<file path="src/rtl/mc_wport_arbiter.sv">
// Round-robin arbiter and write sequencer for the single write port of an MC_DFF31 register bank.
// A grant holds WE for SETTLE cycles, then pulses a one-hot ACK to the winning requester.
module mc_wport_arbiter #(
   parameter int unsigned N      = 4,
   parameter int unsigned WIDTH  = 8,
   parameter int unsigned AW     = 3,
   parameter int unsigned SETTLE = 2
) (
   input  logic                 i_clk,
   input  logic                 i_rst,
   input  logic [N-1:0]         i_req,
   input  logic [N*AW-1:0]      i_addr,
   input  logic [N*WIDTH-1:0]   i_wdata,
   output logic [N-1:0]         o_ack,
   output logic                 o_busy,
   output logic [$clog2(N)-1:0] o_gnt_id,
   output logic                 o_we,
   output logic [AW-1:0]        o_waddr,
   output logic [WIDTH-1:0]     o_wd
);

   localparam int unsigned IW  = $clog2(N);
   localparam int unsigned IWP = IW + 1;
   localparam int unsigned CW  = (SETTLE > 1) ? $clog2(SETTLE) : 1;

   typedef enum logic [1:0] {
      StIdle,
      StWrite,
      StDone
   } state_e;

   state_e           r_state;
   logic [IW-1:0]    r_ptr;
   logic [CW-1:0]    r_cnt;
   logic             r_we;
   logic [AW-1:0]    r_waddr;
   logic [WIDTH-1:0] r_wd;
   logic [N-1:0]     r_ack;
   logic [IW-1:0]    r_gnt_id;
   logic             r_busy;

   state_e           w_state_nxt;
   logic [IW-1:0]    w_ptr_nxt;
   logic [CW-1:0]    w_cnt_nxt;
   logic             w_we_nxt;
   logic [AW-1:0]    w_waddr_nxt;
   logic [WIDTH-1:0] w_wd_nxt;
   logic [N-1:0]     w_ack_nxt;
   logic [IW-1:0]    w_gnt_id_nxt;
   logic             w_busy_nxt;

   logic [AW-1:0]    w_addr_arr [N];
   logic [WIDTH-1:0] w_data_arr [N];

   logic [IW:0]      w_sum;
   logic [IW-1:0]    w_idx;
   logic             w_found;
   logic [IW-1:0]    w_winner;

   always_comb begin
      for (int i = 0; i < N; i++) begin
         w_addr_arr[i] = i_addr[i*AW +: AW];
         w_data_arr[i] = i_wdata[i*WIDTH +: WIDTH];
      end
   end

   // Scan PTR, PTR+1, ... modulo N; the first requester found wins.
   always_comb begin
      w_found  = 1'b0;
      w_winner = '0;
      w_sum    = '0;
      w_idx    = '0;
      for (int unsigned k = 0; k < N; k++) begin
         w_sum = {1'b0, r_ptr} + IWP'(k);
         if (w_sum >= IWP'(N)) begin
            w_sum = w_sum - IWP'(N);
         end
         w_idx = w_sum[IW-1:0];
         if (!w_found && i_req[w_idx]) begin
            w_found  = 1'b1;
            w_winner = w_idx;
         end
      end
   end

   always_comb begin
      w_state_nxt  = r_state;
      w_ptr_nxt    = r_ptr;
      w_cnt_nxt    = r_cnt;
      w_we_nxt     = r_we;
      w_waddr_nxt  = r_waddr;
      w_wd_nxt     = r_wd;
      w_ack_nxt    = '0;
      w_gnt_id_nxt = r_gnt_id;
      w_busy_nxt   = r_busy;
      unique case (r_state)
         StIdle: begin
            w_we_nxt   = 1'b0;
            w_busy_nxt = 1'b0;
            if (w_found) begin
               w_waddr_nxt  = w_addr_arr[w_winner];
               w_wd_nxt     = w_data_arr[w_winner];
               w_gnt_id_nxt = w_winner;
               w_cnt_nxt    = CW'(SETTLE - 1);
               w_we_nxt     = 1'b1;
               w_busy_nxt   = 1'b1;
               w_state_nxt  = StWrite;
            end
         end
         StWrite: begin
            if (r_cnt == '0) begin
               w_we_nxt            = 1'b0;
               w_ack_nxt[r_gnt_id] = 1'b1;
               w_state_nxt         = StDone;
            end else begin
               w_cnt_nxt = r_cnt - 1'b1;
            end
         end
         StDone: begin
            w_ptr_nxt   = (r_gnt_id == IW'(N - 1)) ? '0 : r_gnt_id + 1'b1;
            w_busy_nxt  = 1'b0;
            w_state_nxt = StIdle;
         end
         default: begin
            w_we_nxt    = 1'b0;
            w_busy_nxt  = 1'b0;
            w_state_nxt = StIdle;
         end
      endcase
   end

   // Reset abandons any write in flight without advancing the pointer.
   always_ff @(posedge i_clk) begin
      if (i_rst) begin
         r_state  <= StIdle;
         r_ptr    <= '0;
         r_cnt    <= '0;
         r_we     <= 1'b0;
         r_waddr  <= '0;
         r_wd     <= '0;
         r_ack    <= '0;
         r_gnt_id <= '0;
         r_busy   <= 1'b0;
      end else begin
         r_state  <= w_state_nxt;
         r_ptr    <= w_ptr_nxt;
         r_cnt    <= w_cnt_nxt;
         r_we     <= w_we_nxt;
         r_waddr  <= w_waddr_nxt;
         r_wd     <= w_wd_nxt;
         r_ack    <= w_ack_nxt;
         r_gnt_id <= w_gnt_id_nxt;
         r_busy   <= w_busy_nxt;
      end
   end

   assign o_ack    = r_ack;
   assign o_busy   = r_busy;
   assign o_gnt_id = r_gnt_id;
   assign o_we     = r_we;
   assign o_waddr  = r_waddr;
   assign o_wd     = r_wd;

endmodule

</file>
<file path="config.mk">
export PLATFORM = asap7
export DESIGN_NAME = mc_wport_arbiter
export DESIGN_NICKNAME = d
export VERILOG_FILES = /design/src/rtl/mc_wport_arbiter.sv
export SDC_FILE = /design/constraint.sdc
export NUM_CORES = 1
export LEC_CHECK = 0
export ABC_AREA = 1
export BUFFER_PORTS_ARGS = -buffer_cell BUFx4_ASAP7_75t_R
export CAP_MARGIN = 10
export CORE_AREA = 1 1 8.6 8.8
export CORNER = BC
export CTS_CLUSTER_DIAMETER = 25
export CTS_CLUSTER_SIZE = 25
export DETAILED_ROUTE_END_ITERATION = 7
export DIE_AREA = 0 0 9.6 9.8
export PLACE_DENSITY = 0.8
export SLEW_MARGIN = 25
export SYNTH_ARGS = -nofsm -noshare
export SYNTH_HDL_FRONTEND = slang
export SYNTH_SLANG_ARGS = --single-unit
export TNS_END_PERCENT = 30
</file>
<file path="constraint.sdc">
# times in ps, capacitances in fF
create_clock -name i_clk -period 265 [get_ports i_clk]
set_input_delay 53 -clock i_clk [delete_from_list [all_inputs] [get_ports i_clk]]
set_output_delay 53 -clock i_clk [all_outputs]
set_load 1 [all_outputs]
</file>
# Yosys cells after proc, flatten, opt, wreduce, memory -nomap -nowiden
# Index checks and enable logic that the tools add are counted.
dict set report op_classes {
  reduce_logical 14
  n_eq_ne 5
  mux 39
  addsub 9
  n_bitwise 3
  n_lt_le_gt_ge 11
}
# operator n
set ops {}
lappend ops {{$mux W2} 11}
lappend ops {{$bmux W8 S2} 1}
lappend ops {{$mux W8} 2}
lappend ops {{$lt A2 B3 Y1 const B} 5}
lappend ops {{$mux W1} 13}
lappend ops {{$ge A3 B3 Y1 const B} 4}
lappend ops {{$bmux W1 S2} 4}
lappend ops {{$reduce_and A2 Y1} 4}
lappend ops {{$sub A2 B1 Y2 const B} 4}
lappend ops {{$add A2 B2 Y3 const B} 2}
lappend ops {{$bmux W3 S2} 1}
lappend ops {{$mux W3} 2}
lappend ops {{$eq A2 B2 Y1 const B} 2}
lappend ops {{$logic_and A1 B1 Y1} 4}
lappend ops {{$ne A2 B2 Y1 const B} 2}
lappend ops {{$pmux W1 S2} 2}
lappend ops {{$pmux W2 S2} 1}
lappend ops {{$add A2 B1 Y3 const B} 1}
lappend ops {{$ge A2 B3 Y1 const B} 1}
lappend ops {{$logic_not A1 Y1} 3}
lappend ops {{$not A2 Y3} 1}
lappend ops {{$pmux W1 S3} 1}
lappend ops {{$reduce_or A3 Y1} 1}
lappend ops {{$add A2 B1 Y2 const B} 1}
lappend ops {{other kinds (7)} 8}
dict set report totals {
  register_bits 24
  wordCells 90
}

# Longest topological paths before layout
# Gate-level depths: netlist of run 1.
dict set report logic_depth {
  depth_word 18
  ltp_mapped 14
  depth_no_buf 13
}

# Worst setup path after synthesis of run 1
# OpenSTA, ideal clock, no wires.
dict set report synth_timing {
  path_kind {reg-to-reg}
  startpoint {register r_ptr[0]}
  endpoint {register r_waddr[1], in the netlist o_waddr[1]}
  t_arrival_ps 222.9
  path_slack_ps 26.8
  t_required_ps 249.7
  stages_incl_launch_ff 13
  cell_sequence {DFFHQNx1 BUFx6f INVx3 NOR2x1 NOR2x1 NOR2x1 NOR2x1 NAND2x1 OAI21x1 AOI21x1 NOR2x2 OA21x2 NOR2x2}
}
dict set report synth_via {
  elab_chain_cells 18
  elab_cells_between_ends 42
  classes_between {add/sub (7); order compare (4); mux (23); bitwise (1); reduce/logical (7)}
}
# item line_no
set synth_lines {}
lappend synth_lines {{start, declared} 33} ;# logic [IW-1:0] r_ptr;
lappend synth_lines {{start signal, assigned} 146} ;# r_ptr <= w_ptr_nxt;
lappend synth_lines {{branches (longest 18 deep; another with $add A2 B1 Y3)} --}
lappend synth_lines {{end signal, assigned} 149} ;# r_waddr <= w_waddr_nxt;
lappend synth_lines {{end, declared} 36} ;# logic [AW-1:0] r_waddr;
# Several ways; the timed one is not identified. The select of a mux whose other input is x is not followed.
# A chain may end at the register's enable or synchronous reset.

# Worst setup path after layout of run 1
dict set report layout_timing {
  startpoint {register r_ptr[0]}
  endpoint {register r_wd[3], in the netlist o_wd[3]}
}
dict set report layout_via {
  elab_chain_cells 18
  elab_cells_between_ends 42
  classes_between {add/sub (7); order compare (4); mux (23); bitwise (1); reduce/logical (7)}
}
# item line_no
set layout_lines {}
lappend layout_lines {{branches (longest 18 deep; another with $add A2 B1 Y3)} --}
lappend layout_lines {{end signal, assigned} 150} ;# r_wd <= w_wd_nxt;
lappend layout_lines {{end, declared} 37} ;# logic [WIDTH-1:0] r_wd;
# Several ways; the timed one is not identified. The select of a mux whose other input is x is not followed.

==> impl_metrics.tcl, run 1 <==
set metrics [dict create \
    floorplan.initialDensity_pct 52.0 \
    drive_gt1_share_pct 36.4 \
    worstPathRequired_ps 292 \
    buffers_inserted_during_post_cts_setup_optimization 0 \
    die_w_um 9.60 \
    share_of_the_cycle_needed_by_the_critical_path_after_routing_pct 95.1 \
    antenna_cells 0 \
    layout_setup_ws_ps 13.0 \
    viasPerCell 5.97 \
    hp-class "in2reg" \
    floorplan.die_area_um2 94.1 \
    maximum_number_of_pins_on_one_net_before_global_route_repair 20 \
    netlist-cell-type-count 26 \
    cts.root.buffer_cell "BUFx2_ASAP7_75t_R" \
    synth.ff_latch_count 24 \
    count_of_buffers_inserted_at_the_top_level_ports 68 \
    finClkSkew_ps 2.45 \
    syn_avg_cell_area_um2 0.119 \
    critPathCaptureType "flip-flop" \
    netlist_instances 250 \
    timing.critical_path.fanout_max 15 \
    setup_viol_count_final 0 \
    max_root_sink_buffers 2 \
    num_rows 28 \
    powerDensity_nw_per_um2 15800 \
    dpl.cell_count 377 \
    worst_setup_path_start_kind "flip-flop" \
    critPathKind "reg2reg" \
    share_of_flip_flops_with_an_asynchronous_set_or_reset_pct 0 \
    unrepaired_setup_endpoints_after_global_routing "no" \
    slew_violations 0 \
    global_route.overflow_total 0 \
    clock_latency_ps 36 \
    finalNonFillerCells 380 \
    cts_resized 0 \
    run_status "finished clean" \
    cts_inserted_buffers 3 \
    htree_num_levels 1 \
    cp_cell_sequence "BUFx6f -> INVx3 -> NAND2x1 -> AOI21x1 -> NOR2x1 -> NAND2x1 -> NOR2x1 -> NOR2x2 -> BUFx6f -> OAI21x1 -> NAND2x1 -> AOI21x1 -> AOI21x1" \
    floorplan.io_pins 69 \
    detail_route.drc_violations 0 \
    tightestPinTransition_ps 46.7 \
    finalWeightedCongestion 0.518 \
    timing.final.hold_violations 0 \
    post_synth_instance_area_um2 29.7 \
    max_cap_violation_count 0 \
    power_consumption_mw 0.609 \
    route.vias.total 2268 \
    clock-sinks 24 \
    post_dp_cell_area_um2 38.4 \
    vdd.ir_drop.worst_mv 3.69 \
    fin_crit_ps 252 \
    timing.critical_path.arrival_ps 279 \
    detail_route.wirelength_um 592 \
    dpl_worst_slack_ps 14.5 \
    crit_slowest_cell "DFFHQNx1_ASAP7_75t_R" \
    max_frequency_ghz 3.97 \
    post_route_worst_hold_slack_ps 34.3 \
    most-common-layout-cells "BUFx4_ASAP7_75t_R (68), INVx1_ASAP7_75t_R (33), NOR2x1_ASAP7_75t_R (31)" \
    grt_first_pass_wirelength_um 1010 \
    worst_slew_margin_rel_pct 85.4 \
    via_count_of_the_first_global_routing_pass 2306 \
    fin_nets 376 \
    grt_usage_pct 8.28 \
    drt-initial-drc-count 15 \
    placeableCoreArea_um2 57.2 \
    cp_slowest_stage_delay_ps 41 \
    yosysSeqAreaShare_pct 23.6 \
    first_pass_iters 3 \
    chipHeight_um 9.80 \
    detail-route-antenna-nets 0 \
    layout.cells.most_common "BUFx4_ASAP7_75t_R" \
    post_cts_hold_buffer_count 0 \
    ys_dominant_reg_cell "DFFHQNx1_ASAP7_75t_R" \
    fin_tns_setup_ps 0 \
    area_growth_pct 29.9 \
    wl_per_cell_um 1.56 \
    net_count_of_the_mapped_netlist 300 \
    yosysWarningCount 1 \
    tritoncts_clock_tree "done" \
    layout.cell_area.non_filler_um2 38.6 \
    power.leakage_nw 24.3 \
    clk_pin_slew_worst_paths_ps 30 \
    hpwlAfterDp_um 521 \
    fin_util_pct 67.6 \
]
-- power breakdown --
group	leakage, nW	switching [mW]	internal (mW)
sequential	3.87	0.0164	0.173
clock	0.130	0.0421	0.0156
combinational	20.3	0.197	0.165
-- cell type report --
cell class                      count  area, µm²
Multi-Input combinational cell    180       19.7
Fill cell                         336       18.5
Tap cell                           56       1.63
Clock buffer                        3      0.219
Timing Repair Buffer               81       8.43
Inverter                           36       1.63
Sequential cell                    24       7.00
-- synth_stat cells (2+ instances only) --
cell type             instances  area, µm²
BUFx6f_ASAP7_75t_R            3      0.437
INVx1_ASAP7_75t_R            33       1.44
NOR2x2_ASAP7_75t_R            6      0.875
NOR2x1_ASAP7_75t_R           31       2.71
NAND3x1_ASAP7_75t_R          14       2.25
NAND2x2_ASAP7_75t_R           5      0.729
NAND2x1_ASAP7_75t_R          24       2.10
DFFHQNx1_ASAP7_75t_R         24       7.00
OA211x2_ASAP7_75t_R           3      0.350
AND2x2_ASAP7_75t_R            7      0.612
BUFx12f_ASAP7_75t_R           2      0.525
INVx2_ASAP7_75t_R             2      0.117
AO21x1_ASAP7_75t_R            8      0.700
OA21x2_ASAP7_75t_R            7      0.714
BUFx2_ASAP7_75t_R             3      0.219
XOR2x2_ASAP7_75t_R            2      0.321
AOI21x1_ASAP7_75t_R          28       3.27
AND3x1_ASAP7_75t_R           11      0.962
OAI21x1_ASAP7_75t_R          30       3.50
-- cell families after synthesis --
kind of cell    after synthesis  share of synthesized area [%]
compound gates               77                           29.3
buf+inv                      46                           10.2
flops                        24                           23.6
xor+xnor                      3                           1.67
simple gates                100                           35.3
-- final timing paths --
| check | startpoint | endpoint | slack [ps] | cells after the start |
|---|---|---|---|---|
| setup reg to reg | r_ptr[0]$_SDFFE_PP0P_ | o_wd[3]$_SDFFE_PP0P_ | 13 | 13 |
| hold / removal | i_rst | o_we$_SDFFE_PP0P_ | 34 | 2 |
| hold reg to reg | o_wd[0]$_SDFFE_PP0P_ | o_wd[0]$_SDFFE_PP0P_ | 46 | 2 |
| setup / recovery | r_ptr[0]$_SDFFE_PP0P_ | o_wd[3]$_SDFFE_PP0P_ | 13 | 13 |
-- worst max-delay path, delay by kind of cell, from the launching register on --
family / cells / cell delay [ps]
buffers and inverters: 3 / 58
AND/OR/NAND/NOR: 6 / 92
flip-flops: 1 / 41
AO/OA/AOI/OAI: 4 / 44
-- sequential cells by signal (all words and copies together), names as in the netlist --
register  count
o_busy        1
o_wd          8
o_waddr       3
r_cnt         1
o_gnt_id      2
r_ptr         2
o_ack         4
o_we          1
r_state       2
-- per-layer routing --
layer | part of all wire (%) | wire, µm | track usage, % | up-vias
M2 | 35 | 205 | 18.1 | 1161
M7 | 0 | 0 | 0 | -
M5 | 7.9 | 47 | 4.50 | 0
M6 | 0 | 0 | 0 | 0
M1 | - | - | - | 958
M3 | 47 | 278 | 15.4 | 111
M4 | 10 | 61 | 2.68 | 38
Power figures use the tool's default switching activity.
==> run 2: changes to the inputs <==
==> constraint.sdc (replaced) <==
# times in ps, capacitances in fF
create_clock -name i_clk -period 265 [get_ports i_clk]
set_input_delay 39.75 -clock i_clk [delete_from_list [all_inputs] [get_ports i_clk]]
set_output_delay 39.75 -clock i_clk [all_outputs]
set_load 1 [all_outputs]
==> impl_metrics.tcl, run 2 (synthesis results as in run 1) <==
set metrics [dict create \
    worst_slew_margin_rel_pct 84.9 \
    clock-sinks 24 \
    dpl_worst_slack_ps 6.57 \
    setup.worst_path.end "o_waddr[0]$_SDFFE_PP0P_" \
    worst-r2r-cell-count 12 \
    cp_cell_sequence "BUFx6f -> INVx3 -> NOR2x1 -> NOR2x1 -> NOR2x1 -> NOR2x1 -> NAND3x1 -> BUFx6f -> NAND2x2 -> NOR2x1 -> OA21x2 -> NOR2x2" \
    rr_endpoint "o_waddr[0]$_SDFFE_PP0P_" \
    fin_tns_setup_ps 0 \
    crit_slowest_cell "DFFHQNx1_ASAP7_75t_R" \
    htree_num_levels 1 \
    fin_crit_ps 252 \
    critPathMostFrequentCell "NOR2x1_ASAP7_75t_R" \
    run_status "finished clean" \
    die_w_um 9.60 \
    finalWeightedCongestion 0.521 \
    unrepaired_setup_endpoints_after_global_routing "no" \
    route.vias.total 2328 \
    detail-route-antenna-nets 0 \
    first_pass_iters 2 \
    floorplan.die_area_um2 94.1 \
    viasPerCell 6.02 \
    grt_usage_pct 8.16 \
    m4_length_um 50 \
    timing.critical_path.buf_inv 3 \
    placeableCoreArea_um2 57.2 \
    antenna_cells 0 \
    fin_nets 382 \
    timing.critical_path.fanout_max 19 \
    path_depth 12 \
    count_of_buffers_inserted_at_the_top_level_ports 68 \
    powerDensity_nw_per_um2 15900 \
    timing.reg2reg.setup_slack_ps 13 \
    layout_setup_ws_ps 12.5 \
    finClkSkew_ps 3.22 \
    num_rows 28 \
    hpwlAfterDp_um 502 \
    clock_latency_ps 37 \
    max_root_sink_buffers 2 \
    grt_first_pass_wirelength_um 1000 \
    cts.root.buffer_cell "BUFx2_ASAP7_75t_R" \
    detail_route.drc_violations 0 \
    max_frequency_ghz 3.96 \
    vdd.ir_drop.worst_mv 4.44 \
    post_cts_hold_buffer_count 0 \
    critPathCaptureType "flip-flop" \
    drive_gt1_share_pct 37.8 \
    power.leakage_nw 25.1 \
    wl_per_cell_um 1.55 \
    worst_setup_path_start_kind "flip-flop" \
    reg2reg_from "r_ptr[0]$_SDFFE_PP0P_" \
    maximum_number_of_pins_on_one_net_before_global_route_repair 20 \
    global_route.overflow_total 0 \
    layout.cells.most_common "BUFx4_ASAP7_75t_R" \
    timing.critical_path.arrival_ps 282 \
    via_count_of_the_first_global_routing_pass 2276 \
    chipHeight_um 9.80 \
    drt-initial-drc-count 18 \
    floorplan.io_pins 69 \
    tightestPinTransition_ps 48.4 \
    area_growth_pct 31.7 \
    most-common-layout-cells "BUFx4_ASAP7_75t_R (68), INVx1_ASAP7_75t_R (33), NOR2x1_ASAP7_75t_R (31)" \
    tritoncts_clock_tree "done" \
    cpLargestDelayFamily "simple AND/OR/NAND/NOR gates" \
    share_of_the_cycle_needed_by_the_critical_path_after_routing_pct 95.3 \
    critical_path.startpoint "r_ptr[0]$_SDFFE_PP0P_" \
    detail_route.wirelength_um 600 \
    setup_viol_count_final 0 \
    worstPathRequired_ps 295 \
    critPathKind "reg2reg" \
    floorplan.initialDensity_pct 52.0 \
    detail_route.wirelength.m2_um 228 \
    clk_pin_slew_worst_paths_ps 33 \
    slew_violations 0 \
    m3_wirelength_um 275 \
    timing.final.hold_violations 0 \
    hp-class "in2reg" \
    largest_reg_flops 8 \
    max_cap_violation_count 0 \
    cts_inserted_buffers 3 \
    cp_slowest_stage_delay_ps 42 \
]
==> run 2: layout make-up <==
cell class              instances  area, µm²
fillers                       324       18.0
clock buffers                   3      0.219
flip-flops and latches         24       7.00
clock inverters                 1     0.0729
well taps                      56       1.63
inverters                      36       1.63
multi-input cells             180       19.7
repair buffers                 87       8.89
==> run 2: worst min-delay path by stage <==
stage,from,to,slack [ps],cells past startpoint
2_1_floorplan,o_wd[0]$_SDFFE_PP0P_,o_wd[0]$_SDFFE_PP0P_,44,2
3_3_place_gp,r_cnt$_SDFFE_PP0P_,r_state[1]$_SDFFE_PP0P_,45,1
3_5_place_dp,r_cnt$_SDFFE_PP0P_,r_state[1]$_SDFFE_PP0P_,45,1
4_1_cts,i_rst,o_we$_SDFFE_PP0P_,20,2
5_1_grt,i_rst,o_wd[2]$_SDFFE_PP0P_,19,2
6_report,i_rst,o_wd[6]$_SDFFE_PP0P_,20,2
==> run 2: repair_timing <==
action / in CTS / in global routing
setup endpoints to repair: 0 / 7
resized for setup: 0 / 0
setup buffers: 0 / 11
endpoints found under the hold margin: 0 / 0
==> run 2: layer usage <==
metal  vias up  GRT usage (%)  share of wire, %
M2        1201           18.3                38
M6           0              0                 0
M1         971              -                 -
M3         116           14.9                46
M4          40           2.55               8.3
M7           -              0                 0
M5           0           4.33               7.5
==> run 2: worst reg2reg max path, delay by kind of cell, from the launching register on <==
family,cells,stage delay [ps]
buffers and inverters,3,58
DFF,1,42
and+or+nand+nor,8,126
AOI/OAI and AO/OA,1,20
==> run 2: metrics by stage <==
| stage | hold slack (ps) | utilization [%] | cell area (µm²) | total power [mW] | std cells |
|---|---|---|---|---|---|
| floorplan | 44.0 | - | 29.7 | 0.465 | 250 |
| global placement | 45.2 | 66.2 | 37.8 | 0.546 | 372 |
| detailed placement | 45.0 | 66.2 | 37.8 | 0.549 | 372 |
| CTS | 19.7 | 66.7 | 38.1 | 0.608 | 376 |
| global route | 19.5 | 68.5 | 39.1 | 0.645 | 387 |
| finish | 19.9 | 68.5 | 39.1 | 0.622 | 387 |
==> run 2: report_power, final <==
group	internal, mW	total [mW]	switching, mW
registers	0.173	0.190	0.0164
logic	0.170	0.369	0.199
clock network	0.0178	0.0629	0.0451
total	0.361	0.622	0.261
==> run 3: changes to the inputs <==
GPL_TIMING_DRIVEN = 0   (was not set)
SLEW_MARGIN = not set   (was 25)
==> impl_metrics.tcl, run 3 (synthesis results as in run 1) <==
set metrics [dict create \
    run_status "finished clean" \
    fin_crit_ps 256 \
    power.leakage_nw 24.9 \
    global_route.overflow_total 0 \
    clock_latency_ps 36 \
    grt_first_pass_wirelength_um 970 \
    cts_inserted_buffers 3 \
    fillers 320 \
    hold_end "o_wd[0]$_SDFFE_PP0P_" \
    placeableCoreArea_um2 57.2 \
    clock-sinks 24 \
    floorplan.io_pins 69 \
    holdPathStages 3 \
    layout.cell_area.non_filler_um2 38.9 \
    tritoncts_clock_tree "done" \
    critPathCaptureType "flip-flop" \
    detail_route.wirelength_um 576 \
    htree_num_levels 1 \
    share_of_the_cycle_needed_by_the_critical_path_after_routing_pct 96.7 \
    grt_usage_pct 7.94 \
    drt-initial-drc-count 22 \
    max_root_sink_buffers 2 \
    timing.reg2reg.setup_slack_ps 9 \
    hpwlAfterDp_um 497 \
    powerDensity_nw_per_um2 15800 \
    critPathKind "reg2reg" \
    area_growth_pct 30.8 \
    reg2reg_from "r_ptr[0]$_SDFFE_PP0P_" \
    die_w_um 9.60 \
    maximum_number_of_pins_on_one_net_before_global_route_repair 14 \
    drive_gt1_share_pct 36.7 \
    dpl.cell_count 374 \
    post_cts_hold_buffer_count 0 \
    hp-class "in2reg" \
    timing.critical_path.arrival_ps 281 \
    chipHeight_um 9.80 \
    timing.critical_path.fanout_max 10 \
    count_of_buffers_inserted_at_the_top_level_ports 68 \
    clk_pin_slew_worst_paths_ps 30 \
    worstPathRequired_ps 290 \
    route.vias.total 2250 \
    tightestPinTransition_ps 62.2 \
    vdd.ir_drop.worst_mv 3.86 \
    worst_setup_path_start_kind "flip-flop" \
    max_frequency_ghz 3.90 \
    largest_reg_flops 8 \
    post_dp_cell_area_um2 38.3 \
    unrepaired_setup_endpoints_after_global_routing "yes" \
    finClkSkew_ps 3.03 \
    layout.cells.most_common "BUFx4_ASAP7_75t_R" \
    slew_violations 0 \
    setup_viol_count_final 0 \
    finalNonFillerCells 380 \
    wl_per_cell_um 1.52 \
    max_cap_violation_count 0 \
    worst_slew_margin_rel_pct 80.6 \
    finalWeightedCongestion 0.522 \
    cts.root.buffer_cell "BUFx2_ASAP7_75t_R" \
    detail-route-antenna-nets 0 \
    hold_start "i_rst" \
    antenna_cells 0 \
    first_pass_iters 2 \
    floorplan.die_area_um2 94.1 \
    fin_tns_setup_ps 0 \
    rr_endpoint "o_wd[7]$_SDFFE_PP0P_" \
    via_count_of_the_first_global_routing_pass 2276 \
    fin_nets 375 \
    timing.final.hold_violations 0 \
    viasPerCell 5.92 \
    floorplan.initialDensity_pct 52.0 \
    detail_route.drc_violations 0 \
    worst-r2r-cell-count 11 \
    most-common-layout-cells "BUFx4_ASAP7_75t_R (68), INVx1_ASAP7_75t_R (33), NOR2x1_ASAP7_75t_R (30), OAI21x1_ASAP7_75t_R (30), AOI21x1_ASAP7_75t_R (28)" \
    num_rows 28 \
    power_consumption_mw 0.615 \
]
-- run 3: worst max-delay path by stage --
stage / startpoint / endpoint / slack (ps) / depth (start not counted)
after detailed placement: r_ptr[0]$_SDFFE_PP0P_ / o_waddr[1]$_SDFFE_PP0P_ / 8 / 12
after global routing: r_ptr[0]$_SDFFE_PP0P_ / o_wd[3]$_SDFFE_PP0P_ / -2 / 13
after global placement: r_ptr[0]$_SDFFE_PP0P_ / o_waddr[1]$_SDFFE_PP0P_ / 9 / 12
after CTS: r_ptr[0]$_SDFFE_PP0P_ / o_waddr[1]$_SDFFE_PP0P_ / 11 / 12
after floorplan: r_ptr[0]$_SDFFE_PP0P_ / o_waddr[1]$_SDFFE_PP0P_ / 27 / 12
final: r_ptr[0]$_SDFFE_PP0P_ / o_wd[7]$_SDFFE_PP0P_ / 9 / 11
-- run 3: final cells by class --
cell class | instances | area (µm²) | area share [%]
sequential | 24 | 7.00 | 18.0
timing repair buffer | 70 | 7.12 | 18.3
buffer | 10 | 1.39 | 3.56
multi-input combinational | 180 | 19.8 | 50.8
inverter | 36 | 1.63 | 4.20
tap | 56 | 1.63 | 4.20
clock buffer | 4 | 0.335 | 0.863
-- run 3: what timing repair did --
| item | CTS | global route |
|---|---|---|
| endpoints found under the hold margin | 0 | 0 |
| gates resized for setup | 0 | 1 |
| setup endpoints to repair | 0 | 6 |
| setup buffers | 0 | 2 |
-- run 3: where the power goes --
| group | internal, mW | total (mW) | switching, mW |
|---|---|---|---|
| Sequential | 0.173 | 0.189 | 0.0163 |
| Clock | 0.0246 | 0.0658 | 0.0412 |
| Combinational | 0.163 | 0.360 | 0.197 |
| Total | 0.361 | 0.615 | 0.255 |
-- run 3: metal layers --
metal  GRT usage, %  vias up  wire length, µm
M1                -      958                -
M2             17.8     1144              220
M3             14.2      110              252
M4             2.95       38               59
M5             4.24        0               43
M6                0        0                0
M7                0        -                0
-- run 3: through the flow --
step / util, % / hold WS (ps) / setup WS, ps
2_1_floorplan: - / 44.0 / 26.8
3_3_place_gp: 67.0 / 45.1 / 9.02
3_5_place_dp: 67.0 / 45.1 / 8.32
4_1_cts: 67.6 / 22.7 / 11.0
5_1_grt: 68.0 / 21.6 / -2.16
6_report: 68.0 / 22.6 / 8.74
-- run 3: critical path, cell delays in order, from the launching register on --
cell                  delay (ps)
DFFHQNx1_ASAP7_75t_R          43
BUFx6f_ASAP7_75t_R            17
BUFx12f_ASAP7_75t_R           16
XNOR2x1_ASAP7_75t_R           20
OAI21x1_ASAP7_75t_R           19
NAND2x2_ASAP7_75t_R           16
OAI21x1_ASAP7_75t_R           12
NAND2x2_ASAP7_75t_R           31
BUFx12f_ASAP7_75t_R           23
AND3x1_ASAP7_75t_R            21
OAI21x1_ASAP7_75t_R            9
AOI21x1_ASAP7_75t_R            9
